==> src/rtl/mem_read_client_adapter.sv <==
// rtl/mem_read_client_adapter.sv - per-client read front end: request FIFO, credit-limited issue, response FIFO
module mem_read_client_adapter #(
  parameter int DATA_WIDTH = 32,
  parameter int ADDR_WIDTH = 4,
  parameter int REQ_DEPTH  = 4,
  parameter int RSP_DEPTH  = 4
) (
  input  logic                           clk,
  input  logic                           rst,
  input  logic [ADDR_WIDTH-1:0]          req_addr,
  input  logic                           req_valid,
  output logic                           req_ready,
  output logic [DATA_WIDTH-1:0]          rsp_data,
  output logic                           rsp_valid,
  input  logic                           rsp_ready,
  output logic [ADDR_WIDTH-1:0]          mem_addr,
  output logic                           mem_avalid,
  input  logic                           mem_aready,
  input  logic                           mem_dvalid,
  input  logic [DATA_WIDTH-1:0]          mem_data,
  output logic [$clog2(RSP_DEPTH+1)-1:0] outstanding,
  output logic                           err_unexp
);

  localparam int QPW = $clog2(REQ_DEPTH);
  localparam int QCW = $clog2(REQ_DEPTH + 1);
  localparam int SPW = $clog2(RSP_DEPTH);
  localparam int SCW = $clog2(RSP_DEPTH + 1);
  localparam logic [QCW-1:0] REQ_FULL_CNT = QCW'(REQ_DEPTH);
  localparam logic [SCW-1:0] RSP_FULL_CNT = SCW'(RSP_DEPTH);
  localparam logic [SCW:0]   CREDIT_LIM   = (SCW+1)'(RSP_DEPTH);

  logic [ADDR_WIDTH-1:0] req_mem [REQ_DEPTH];
  logic [QPW-1:0]        req_wr_ptr;
  logic [QPW-1:0]        req_rd_ptr;
  logic [QCW-1:0]        req_count;
  logic                  req_full;
  logic                  req_empty;
  logic                  req_push;
  logic                  req_pop;

  logic [DATA_WIDTH-1:0] rsp_mem [RSP_DEPTH];
  logic [SPW-1:0]        rsp_wr_ptr;
  logic [SPW-1:0]        rsp_rd_ptr;
  logic [SCW-1:0]        rsp_count;
  logic                  rsp_full;
  logic                  rsp_empty;
  logic                  rsp_push;
  logic                  rsp_pop;

  logic [SCW:0]          credit_sum;
  logic                  credit_ok;
  logic                  issue;
  logic                  ret_ok;
  logic                  ret_stray;

  assign req_full  = (req_count == REQ_FULL_CNT);
  assign req_empty = (req_count == '0);
  assign req_ready = !req_full;
  assign req_push  = req_valid && req_ready;

  // Entries already in the response FIFO plus those still in flight must fit in it.
  assign credit_sum = {1'b0, outstanding} + {1'b0, rsp_count};
  assign credit_ok  = (credit_sum < CREDIT_LIM);

  assign mem_avalid = !req_empty && credit_ok;
  assign mem_addr   = req_mem[req_rd_ptr];
  assign issue      = mem_avalid && mem_aready;
  assign req_pop    = issue;

  assign ret_ok    = mem_dvalid && (outstanding != '0);
  assign ret_stray = mem_dvalid && (outstanding == '0);

  assign rsp_full  = (rsp_count == RSP_FULL_CNT);
  assign rsp_empty = (rsp_count == '0);
  assign rsp_valid = !rsp_empty;
  assign rsp_push  = ret_ok;
  assign rsp_pop   = rsp_valid && rsp_ready;
  assign rsp_data  = rsp_mem[rsp_rd_ptr];

  always_ff @(posedge clk) begin
    if (req_push) begin
      req_mem[req_wr_ptr] <= req_addr;
    end
  end

  always_ff @(posedge clk or negedge rst) begin
    if (!rst) begin
      req_wr_ptr <= '0;
      req_rd_ptr <= '0;
      req_count  <= '0;
    end else begin
      if (req_push) begin
        req_wr_ptr <= req_wr_ptr + 1'b1;
      end
      if (req_pop) begin
        req_rd_ptr <= req_rd_ptr + 1'b1;
      end
      case ({req_push, req_pop})
        2'b10:   req_count <= req_count + 1'b1;
        2'b01:   req_count <= req_count - 1'b1;
        default: req_count <= req_count;
      endcase
    end
  end

  always_ff @(posedge clk or negedge rst) begin
    if (!rst) begin
      outstanding <= '0;
      err_unexp   <= 1'b0;
    end else begin
      case ({issue, ret_ok})
        2'b10:   outstanding <= outstanding + 1'b1;
        2'b01:   outstanding <= outstanding - 1'b1;
        default: outstanding <= outstanding;
      endcase
      if (ret_stray) begin
        err_unexp <= 1'b1;
      end
    end
  end

  always_ff @(posedge clk) begin
    if (rsp_push) begin
      rsp_mem[rsp_wr_ptr] <= mem_data;
    end
  end

  always_ff @(posedge clk or negedge rst) begin
    if (!rst) begin
      rsp_wr_ptr <= '0;
      rsp_rd_ptr <= '0;
      rsp_count  <= '0;
    end else begin
      if (rsp_push) begin
        rsp_wr_ptr <= rsp_wr_ptr + 1'b1;
      end
      if (rsp_pop) begin
        rsp_rd_ptr <= rsp_rd_ptr + 1'b1;
      end
      case ({rsp_push, rsp_pop})
        2'b10:   rsp_count <= rsp_count + 1'b1;
        2'b01:   rsp_count <= rsp_count - 1'b1;
        default: rsp_count <= rsp_count;
      endcase
    end
  end

  a_credit_bound: assert property (@(posedge clk) disable iff (!rst)
    credit_sum <= CREDIT_LIM);

  a_rsp_no_overflow: assert property (@(posedge clk) disable iff (!rst)
    !(rsp_push && rsp_full && !rsp_pop));

endmodule

==> config.mk <==
export PLATFORM = asap7
export DESIGN_NAME = mem_read_client_adapter
export DESIGN_NICKNAME = d
export VERILOG_FILES = /design/src/rtl/mem_read_client_adapter.sv
export SDC_FILE = /design/constraint.sdc
export NUM_CORES = 1
export LEC_CHECK = 0
export BUFFER_PORTS_ARGS = -buffer_cell BUFx4_ASAP7_75t_R
export CAP_MARGIN = 20
export CORE_MARGIN = 2
export CORE_UTILIZATION = 36
export CORNER = TC
export DETAILED_ROUTE_END_ITERATION = 12
export PLACE_DENSITY = 0.59
export RECOVER_POWER = 25
export SYNTH_ARGS = -nofsm -noshare
export SYNTH_HDL_FRONTEND = slang
export SYNTH_SLANG_ARGS = --single-unit
==> constraint.sdc <==
# times in ps, capacitances in fF
create_clock -name clk -period 370 [get_ports clk]
set_input_delay 18.5 -clock clk [delete_from_list [all_inputs] [get_ports clk]]
set_output_delay 18.5 -clock clk [all_outputs]
set_load 1 [all_outputs]
### After elaboration in Yosys (flattened, before gate mapping)

Memories as Yosys holds them, arrays and structs flattened.
Cells that the tools add are included.

| cells by class | value |
|---|---|
| mux-type cells | 7 |
| magnitude comparators | 1 |
| reduce and logical (&&, ||, !) cells | 16 |
| $add $sub $neg | 11 |
| eq/ne operators | 7 |

Operators with widths:

| operator | count |
|---|---|
| one-hot mux 3 bit (2 select lines) | 3 |
| adder 3 x 1 -> 3 bit, second input constant | 3 |
| logical NOT 3 bit | 3 |
| subtractor 3 x 1 -> 3 bit, second input constant | 3 |
| adder 2 x 1 -> 2 bit, second input constant | 4 |
| equality test 2 x 1 -> 1 bit, second input constant | 3 |
| equality test 2 bit, second input constant | 3 |
| logical AND 1 bit | 6 |
| nonzero test 2 bit | 3 |
| adder 3 x 3 -> 4 bit | 1 |
| less-than comparator 4 x 3 -> 1 bit, second input constant | 1 |
| 2-to-1 mux 1 bit | 4 |
| equality test 3 bit, second input constant | 1 |
| logical NOT 1 bit | 3 |
| nonzero test 3 bit | 1 |

| word-level totals | value |
|---|---|
| bits in writable memories | 144 |
| input bits | 42 |
| output and inout port bits | 43 |
| bits in registers | 18 |
| logic and storage cells | 52 |
| memories kept | 2 |

Memories:

| memory | words | width | rd ports | clocked after Yosys merged registers in | wr ports | line | text |
|---|---|---|---|---|---|---|---|
| rsp_mem | 4 | 32 | 1 | 0 | 1 | 42 | `logic [DATA_WIDTH-1:0] rsp_mem [RSP_DEPTH];` |
| req_mem | 4 | 4 | 1 | 0 | 1 | 33 | `logic [ADDR_WIDTH-1:0] req_mem [REQ_DEPTH];` |

### Longest topological paths before layout

Gate-level depths: netlist of the first run.

| depth | value |
|---|---|
| depth in word-level cells | 6 |
| mapped depth | 8 |
| gate-level depth less buffers | 5 |

### Least setup slack after synthesis of the first run

Ideal clock, no wire load.

| timing path | value |
|---|---|
| path kind | register -> register |
| start point | reg outstanding[1] |
| end point | reg req_count[2] |
| clock period less this slack | 269.8 ps |
| data required time | 351.2 ps |
| arrival | 250.9 ps |
| path buffers | 1 |
| library setup time | 18.8 ps |
| setup slack | 100.2 ps |
| stages on the path, launching flop included | 7 |
| cell sequence | DFFASRHQNx1 AOI211x1 OR4x1 BUFx6f OR3x1 NAND2x1 AO21x2 |

| between the ends | value |
|---|---|
| word-level cells in the longest chain between the ends | 6 |
| elaborated cells on any way between the ends | 8 |
| classes of those cells | add/sub: 1; order compare: 1; eq/ne: 2; mux: 1; reduce/logical: 3 |

RTL lines:

| what | line | text |
|---|---|---|
| start, declared | 21 | `output logic [$clog2(RSP_DEPTH+1)-1:0] outstanding,` |
| start signal, assigned | 113 | `2'b10: outstanding <= outstanding + 1'b1;` |
| start signal, assigned | 114 | `2'b01: outstanding <= outstanding - 1'b1;` |
| start signal, assigned | 115 | `default: outstanding <= outstanding;` |
| adder 3 x 3 -> 4 bit (*) | 63 | `assign credit_sum = {1'b0, outstanding} + {1'b0, rsp_count};` |
| less-than comparator 4 x 3 -> 1 bit (*) | 64 | `assign credit_ok = (credit_sum < CREDIT_LIM);` |
| logical AND 1 bit (*) | 66 | `assign mem_avalid = !req_empty && credit_ok;` |
| logical AND 1 bit (*) | 68 | `assign issue = mem_avalid && mem_aready;` |
| equality test 2 x 1 -> 1 bit or equality test 2 bit (tied branches) | 99 | `case ({req_push, req_pop})` |
| one-hot mux 3 bit (2 select lines) or nonzero test 2 bit (tied branches) | - |  |
| end signal, assigned | 100 | `2'b10: req_count <= req_count + 1'b1;` |
| end signal, assigned | 101 | `2'b01: req_count <= req_count - 1'b1;` |
| end signal, assigned | 102 | `default: req_count <= req_count;` |
| end, declared | 36 | `logic [QCW-1:0] req_count;` |

Mark *: on every way between the ends. The rest lies on a longest branch, timed or not.
A chain may end at the register's enable or synchronous reset.

### Worst setup path in the final report of the first run

| timing path | value |
|---|---|
| start point | reg rsp_rd_ptr[0] |
| end point | out rsp_data[7] |

| between the ends | value |
|---|---|
| word-level cells in the longest chain between the ends | 1 |

RTL lines:

| what | line | text |
|---|---|---|
| start, declared | 44 | `logic [SPW-1:0] rsp_rd_ptr;` |
| start signal, assigned | 139 | `rsp_rd_ptr <= rsp_rd_ptr + 1'b1;` |
| memory (4 x 32 bit) | - |  |
| end, declared | 13 | `output logic [DATA_WIDTH-1:0] rsp_data,` |

Every way passes these cells.

==> results of run 1 <==
path summary, 6_finish.rpt:
check	start	endpoint	slack [ps]
hold reg to reg	req_mem[3][0]	req_mem[3][0]	66
hold / removal	mem_dvalid	outstanding[2]	6
min in group asynchronous	rst	rsp_rd_ptr[1]	10
setup reg to reg	outstanding[1]	rsp_mem[0][27]	25
max in group asynchronous	rst	err_unexp	331
setup / recovery	rsp_rd_ptr[0]	rsp_data[7]	20
per-layer routing:
metal  share of wire, %  GRT usage, %
M7                    0             0
M6                    0             0
M5                  2.8          1.62
M4                  6.4          2.03
M3                   46          10.9
M2                   44          13.6
flip-flops by register name, indices dropped and copies added (netlist names):
| signal | count |
|---|---|
| req_count | 3 |
| req_mem | 16 |
| req_rd_ptr | 2 |
| rsp_wr_ptr | 2 |
| rsp_mem | 128 |
| outstanding | 3 |
| req_wr_ptr | 2 |
| err_unexp | 1 |
| rsp_rd_ptr | 2 |
| rsp_count | 3 |
critical path, stage by stage, from the launching register on:
cell         delay (ps)
DFFASRHQNx1          76
BUFx6f               48
OR2x2                40
OAI21x1              10
AO21x1               25
BUFx4                28
cell usage after synthesis (3+ instances only):
master         n  area share [%]
INVx1         53             2.1
NOR2x1       149              12
DFFHQNx1     144              38
BUFx3         16             1.3
AO21x2        21             2.0
BUFx6f         8             1.1
BUFx2         25             1.7
OAI21x1       33             3.5
NAND3x1        3            0.44
BUFx12f       11             2.6
OA211x2       38             4.0
NAND2x1       40             3.2
OR2x2         36             2.9
XNOR2x2       13             1.9
AO21x1       167              13
DFFASRHQNx1   18             6.2
AND2x2         3            0.24
AND4x1         5            0.46
AND3x1        12            0.96
OA21x2         5            0.46
OR3x1          4            0.32
stage by stage:
stage | instance area [µm²] | hold WS, ps | setup WS, ps | total power, mW | utilization (%)
floorplan | 111 | -2.66 | 100 | 2.50 | -
global placement | 117 | 28.4 | 64.4 | 2.77 | 38.9
detailed placement | 117 | 28.2 | 62.9 | 2.77 | 38.9
CTS | 134 | 0.254 | 0.187 | 3.40 | 44.7
global route | 135 | 1.25 | 2.47 | 3.52 | 44.8
finish | 135 | 6.13 | 19.5 | 3.37 | 44.8
layout make-up:
type | instances | area, µm²
Tap cell | 128 | 3.73
Multi-Input combinational cell | 538 | 51.3
Fill cell | 1547 | 166
Clock inverter | 6 | 0.773
Tie cell | 18 | 0.787
Timing Repair Buffer | 249 | 21.1
Sequential cell | 162 | 48.8
Clock buffer | 26 | 5.74
Inverter | 54 | 2.39
report_power, final:
part           switching (mW)  total [mW]  internal, mW
sequential              0.230        1.24          1.01
combinational           0.659        1.59         0.932
clock                   0.209       0.545         0.336
repair_timing:
action,CTS,global route
hold buffers,151,3
gates resized for setup,0,2
setup buffers,0,0
endpoints found under the setup margin,0,21
hold endpoints to repair,172,8
cell families (layout without fill, tap and decap cells):
group	count (synthesis)	in the layout	share of synthesized area (%)
other	1	18	0.0398
AOI/OAI and AO/OA	267	267	23.7
and+or+nand+nor	256	256	20.8
DFF	162	162	44.4
xor gates and xnor gates	15	15	2.20
buffers and inverters	114	335	8.80
==> results.cfg, run 1 <==
[clocking]
clock-sinks = 162
cts_tree = done
clock_latency_ps = 86
cts_root_buf = BUFx4
cts_made_buffers = 17
path_clk_slew_ps = 19
clk_path_buf_depth = 2
htreeDepth = 4

[hold_path]
hold_depth = 5
hp-class = in2reg

[timing]
setup_viol = 0
hold_viol = 0
finalCriticalPeriod_ps = 350
tns_ps = 0
min_period_over_period_pct = 94.7
fin_skew_ps = 6.47
grt_setup_unrepaired = no
drv_slew = 0
worst_pin_slew_ps = 158
fmax_mhz = 2850
relSlewSlack_pct = 50.7

[finish]
diodes = 0
layout_commonest_cell = AO21x1
syn_to_final_growth_pct = 22.6
final_cells = 1181
layout_common_cells = AO21x1 (167), BUFx2 (158), NOR2x1 (149)
nets = 1082
drive_gt1_share_pct = 38.2

[floorplan]
num_rows = 64
initial_utilization_pct = 36.6
dieArea_um2 = 461
core_region_area_um2 = 300
die_h_um = 21.5
fp.dieW_um = 21.5
boundaryPins = 85

[yosys]
yosysWarnings = 1
synthArstFlopShare_pct = 11.1
syn_area_per_cell_um2 = 0.135
synthDistinctLibCells = 32
ys_ff_latch = 162
yosys_most_used_dff = DFFHQNx1
synthCells = 815
netlist_area_um2 = 110
seq_area_frac_synth_pct = 44.4

[placed_design]
dp.cells = 995
place.gp.congestion = 0.525
detailed_place_hpwl_um = 1310
port_buffers = 84

[global_routing]
grt_max_degree = 66
grt_pass1_wl_um = 3450
grt_pass1_vias = 6942
grt_overflow = 0
grt_use_total_pct = 5.76

[drt]
drtPass1Iterations = 4
routed_via_density = 6.26
wl_m2_um = 949
drt.antenna.violating_nets = 0
dr_wl_m3_um = 985
wl_per_cell_um = 1.81
vias = 7395
drt_iter0_drc = 147
drc = 0
routed-wl-m4_um = 137
wl_um = 2130

[flow_run]
maxCapViolCount = 0

[critical_path]
worstPathArrival_ps = 332
r2r_cells = 7
endpoint_kind = output pin
crit_fanout = 58
critPathRequiredTime_ps = 352
crit_path_start_kind = flop
crit_type = reg2out

[power]
powerDensity_mw_per_mm2 = 25100
p_leak_nw = 110
ir_worst_vdd_mv = 5.17

[outcome]
status = completed
Power figures use the tool's default switching activity.
==> inputs of run 2 (changes only) <==
--- a/config.mk
+++ b/config.mk
@@ -11,7 +11,7 @@
 export CORE_UTILIZATION = 36
 export CORNER = TC
 export DETAILED_ROUTE_END_ITERATION = 12
-export PLACE_DENSITY = 0.59
+export PLACE_DENSITY = 0.65
 export RECOVER_POWER = 25
 export SYNTH_ARGS = -nofsm -noshare
 export SYNTH_HDL_FRONTEND = slang
==> results.cfg, run 2 (same netlist as run 1, synthesis figures left out) <==
[hold_path]
hold_depth = 5
hp-class = in2reg

[global_routing]
grt_pass1_wl_um = 3380
grt_pass1_vias = 6877
grt_max_degree = 88
grt_overflow = 0
grt_use_total_pct = 5.62

[clocking]
htreeDepth = 4
cts_root_buf = BUFx4
clock_latency_ps = 87
clock-sinks = 162
clk_path_buf_depth = 2
cts_setup_buffers = 0
path_clk_slew_ps = 19
cts_tree = done
cts_made_buffers = 17

[finish]
nets = 1078
fin_area_um2 = 134
diodes = 0
largest_register_ffs = 128
fin_util_pct = 44.6
regMostFlops = rsp_mem
final_cells = 1177
layout_commonest_cell = AO21x1
reg_top3 = rsp_mem (128), req_mem (16)
layout_common_cells = AO21x1 (167), BUFx2 (151), NOR2x1 (149)
syn_to_final_growth_pct = 22.0
drive_gt1_share_pct = 37.8

[critical_path]
crit_path_end = rsp_data[0]
slowest_stage = DFFASRHQNx1
crit_chain = BUFx10, NAND2x1, OA211x2, AO21x1, BUFx4
path_buf_inv = 2
critPathRequiredTime_ps = 352
cp-startpoint = rsp_rd_ptr[0]
path_depth = 5
crit_path_start_kind = flop
r2r_cells = 7
slowest_delay_ps = 73
endpoint_kind = output pin
crit_type = reg2out
worstPathArrival_ps = 364
cpLargestDelayFamily = flip-flops
rr_startpoint = outstanding[1]
regToRegSetupSlack_ps = -6
crit_fanout = 87
timing.rr.end = rsp_mem[1][30]

[timing]
setup_viol = 19
whs_ps = 4.50
fmax_mhz = 2620
finalCriticalPeriod_ps = 382
fin_skew_ps = 6.54
drv_slew = 0
hold_viol = 0
grt_setup_unrepaired = no
relSlewSlack_pct = 26.2
tns_ps = -110
worst_pin_slew_ps = 236
fin_ws_ps = -12.2
min_period_over_period_pct = 103

[drt]
wl_um = 2100
vias = 7332
drt_iter0_drc = 170
drtPass1Iterations = 3
drt.antenna.violating_nets = 0
wl_per_cell_um = 1.79
routed_via_density = 6.23
drc = 0

[floorplan]
fp.dieW_um = 21.5
dieArea_um2 = 461
die_h_um = 21.5
initial_utilization_pct = 36.6
num_rows = 64
core_region_area_um2 = 300
boundaryPins = 85

[power]
powerDensity_mw_per_mm2 = 24800
power_mw = 3.32
p_leak_nw = 108
ir_worst_vdd_mv = 5.71

[placed_design]
detailed_place_hpwl_um = 1300
place.gp.congestion = 0.527
pre_cts_ws_ps = 62.3
port_buffers = 84
postPlaceCellArea_um2 = 117
dp.cells = 995

[flow_run]
maxCapViolCount = 0

[outcome]
failed_checks = setup timing
status = finished, violations left
==> run 2: cell count changes in the layout (fill, tap and decap cells not counted), sizes merged <==
cell     previous run  this run
INV                59        62
CKINVDC             1         2
BUF               275       267
==> run 2: routing by layer <==
| metal | track usage, % | wire length (µm) | up-vias |
|---|---|---|---|
| M1 | - | - | 3105 |
| M6 | 0 | 0 | 0 |
| M3 | 10.6 | 966 | 240 |
| M5 | 1.54 | 59 | 0 |
| M7 | 0 | 0 | - |
| M2 | 13.4 | 940 | 3928 |
| M4 | 1.81 | 137 | 59 |
==> run 2: layout make-up <==
type,count,area [µm²]
sequential,162,48.8
inverter,54,2.38
timing repair buffer,245,20.9
multi-input combinational,538,51.3
clock inverter,10,1.46
tap,128,3.73
fill,1470,166
tie,18,0.787
clock buffer,22,4.61
==> run 2: repair_timing <==
| action | CTS | global route |
|---|---|---|
| gates resized for setup | 0 | 3 |
| setup endpoints to repair | 0 | 27 |
| endpoints found under the hold margin | 172 | 12 |
| hold buffers | 144 | 6 |
==> run 2: worst min path at each step <==
stage	start	to	slack, ps
after floorplan	rst	err_unexp	-3
after global placement	rst	req_count[1]	28
after detailed placement	rst	req_count[1]	28
after CTS	mem_data[27]	rsp_mem[2][27]	0.09
after global routing	mem_dvalid	outstanding[2]	2
final	mem_dvalid	outstanding[2]	4
==> run 2: power breakdown <==
| group | leakage (nW) | internal (mW) | switching [mW] |
|---|---|---|---|
| clock | 8.23 | 0.277 | 0.217 |
| combinational | 63.9 | 0.930 | 0.658 |
| sequential | 36.3 | 1.01 | 0.229 |
| total | 108 | 2.22 | 1.10 |
==> run 2: tightest hold or removal path, cell delays in order <==
cell and delay (ps):
BUFx2 13, BUFx4 24, BUFx2 20, AO21x1 19, AOI22x1 10
==> inputs of run 3 (changes only) <==
==> constraint.sdc (replaced) <==
# times in ps, capacitances in fF
create_clock -name clk -period 440 [get_ports clk]
set_input_delay 22 -clock clk [delete_from_list [all_inputs] [get_ports clk]]
set_output_delay 22 -clock clk [all_outputs]
set_load 1 [all_outputs]
==> results.cfg, run 3 (same netlist as run 1, synthesis figures left out) <==
[critical_path]
critPathRequiredTime_ps = 418
cpLargestDelayFamily = compound AO/OA/AOI/OAI gates
crit_chain = INVx1, OA211x2, AO21x1, BUFx4
slowest_stage = OA211x2
crit_type = reg2out
crit_fanout = 32
r2r_cells = 6
crit_path_start_kind = flop
path_buf_inv = 2
path_depth = 4
slowest_delay_ps = 85
endpoint_kind = output pin
worstPathArrival_ps = 367

[timing]
drv_slew = 0
min_period_over_period_pct = 88.5
relSlewSlack_pct = 34.5
tns_ps = 0
hold_viol = 0
fin_skew_ps = 6.76
finalCriticalPeriod_ps = 389
grt_setup_unrepaired = no
fmax_mhz = 2570
setup_viol = 0
worst_pin_slew_ps = 209

[clocking]
cts_setup_buffers = 0
path_clk_slew_ps = 17
cts_made_buffers = 17
htreeDepth = 4
clock-sinks = 162
cts_tree = done
clk_path_buf_depth = 2
clock_latency_ps = 87
cts_root_buf = BUFx4

[finish]
syn_to_final_growth_pct = 19.4
reg_top3 = rsp_mem (128), req_mem (16)
fillCellCount = 1485
diodes = 0
regMostFlops = rsp_mem
fin_util_pct = 43.7
fin_area_um2 = 131
nets = 1034
multi_input_area_um2 = 51.3
ff_latch_area_um2 = 48.8
layout_commonest_cell = AO21x1
largest_register_ffs = 128
layout_common_cells = AO21x1 (167), NOR2x1 (149), DFFHQNx1 (144)
drive_gt1_share_pct = 35.0

[placed_design]
port_buffers = 84
postPlaceCellArea_um2 = 117
detailed_place_hpwl_um = 1270
place.gp.congestion = 0.515

[power]
ir_worst_vdd_mv = 6.55
switching_share_pct = 33.0
p_int_mw = 1.86
netSwitchingPower_mw = 0.916
pwr-share-comb_pct = 45.9
pwr-share-seq_pct = 37.5
p_leak_nw = 106
powerDensity_mw_per_mm2 = 21200
clkPwrFrac_pct = 16.6

[floorplan]
num_rows = 64
fp.dieW_um = 21.5
initial_utilization_pct = 36.6
die_h_um = 21.5
boundaryPins = 85
core_region_area_um2 = 300
dieArea_um2 = 461

[drt]
drt_iter0_drc = 134
vias = 7182
routed_via_density = 6.34
drt.antenna.violating_nets = 0
drc = 0
wl_um = 2080
drtPass1Iterations = 3
wl_per_cell_um = 1.83

[global_routing]
grt_max_degree = 98
grt_use_total_pct = 5.56
grt_pass1_wl_um = 3330
grt_overflow = 0
grt_pass1_vias = 6623

[hold_path]
hp-class = in2reg
hold_depth = 4

[outcome]
status = completed

[flow_run]
maxCapViolCount = 0
run 3: cell count changes in the layout (fill, tap and decap cells not counted):
cell and delta:
AND3x2 -1, AND3x1 +1, BUFx6f +1, BUFx10 -1, BUFx24 +2, BUFx3 -4
INVx5 -4, INVx6 +3, CKINVDCx5p33 -1, BUFx2 -40
run 3: metrics by stage:
| stage | cells | setup slack (ps) | hold WS [ps] | total power, mW |
|---|---|---|---|---|
| final | 1133 | 50.8 | 4.56 | 2.78 |
| after CTS | 1112 | 42.3 | 0.182 | 2.80 |
| after detailed placement | 991 | 121 | 32.2 | 2.32 |
| after global routing | 1133 | 22.8 | 0.108 | 2.90 |
| after floorplan | 832 | 170 | 0.837 | 2.11 |
| after global placement | 991 | 126 | 31.9 | 2.32 |
run 3: layout make-up:
| class | count | area share, % |
|---|---|---|
| Clock inverter | 8 | 0.822 |
| Timing Repair Buffer | 201 | 13.4 |
| Tie cell | 18 | 0.600 |
| Clock buffer | 24 | 4.20 |
| Multi-Input combinational cell | 538 | 39.1 |
| Tap cell | 128 | 2.85 |
| Sequential cell | 162 | 37.2 |
| Inverter | 54 | 1.81 |
run 3: power groups by stage:
stage / registers [mW] / logic [mW] / clock network, mW
3_3_place_gp: 1.06 / 1.26 / 0
5_1_grt: 1.06 / 1.36 / 0.483
2_1_floorplan: 1.02 / 1.08 / 0
3_5_place_dp: 1.06 / 1.27 / 0
4_1_cts: 1.04 / 1.29 / 0.469
6_report: 1.04 / 1.28 / 0.462
run 3: worst paths after layout:
check,startpoint,end,slack [ps]
max,rsp_rd_ptr[1],rsp_data[23],51
min,req_addr[0],req_mem[1][0],5
max reg2reg,outstanding[1],rsp_mem[3][10],77
min reg2reg,req_mem[3][1],req_mem[3][1],66
max in group asynchronous,rst,rsp_count[0],398
min in group asynchronous,rst,req_count[2],11
run 3: worst register-to-register path: stages (launching register included):
cell         delay, ps
DFFASRHQNx1         80
INVx1               36
OA21x2              43
AND3x1              95
BUFx6f              59
NOR2x1              17
AO21x2              26
run 3: timing repair:
action / CTS / global route
hold buffers: 89 / 21
hold endpoints to repair: 171 / 47
gates resized for setup: 0 / 0
endpoints found under the setup margin: 0 / 0
run 3: layer usage:
| metal | share of wire, % | wire, µm | track usage [%] | up-vias |
|---|---|---|---|---|
| M7 | 0 | 0 | 0 | - |
| M6 | 0 | 0 | 0 | 0 |
| M5 | 2.8 | 58 | 1.54 | 0 |
| M4 | 6.7 | 140 | 1.98 | 57 |
| M3 | 45 | 926 | 10.3 | 255 |
| M2 | 46 | 955 | 13.3 | 3853 |
| M1 | - | - | - | 3017 |
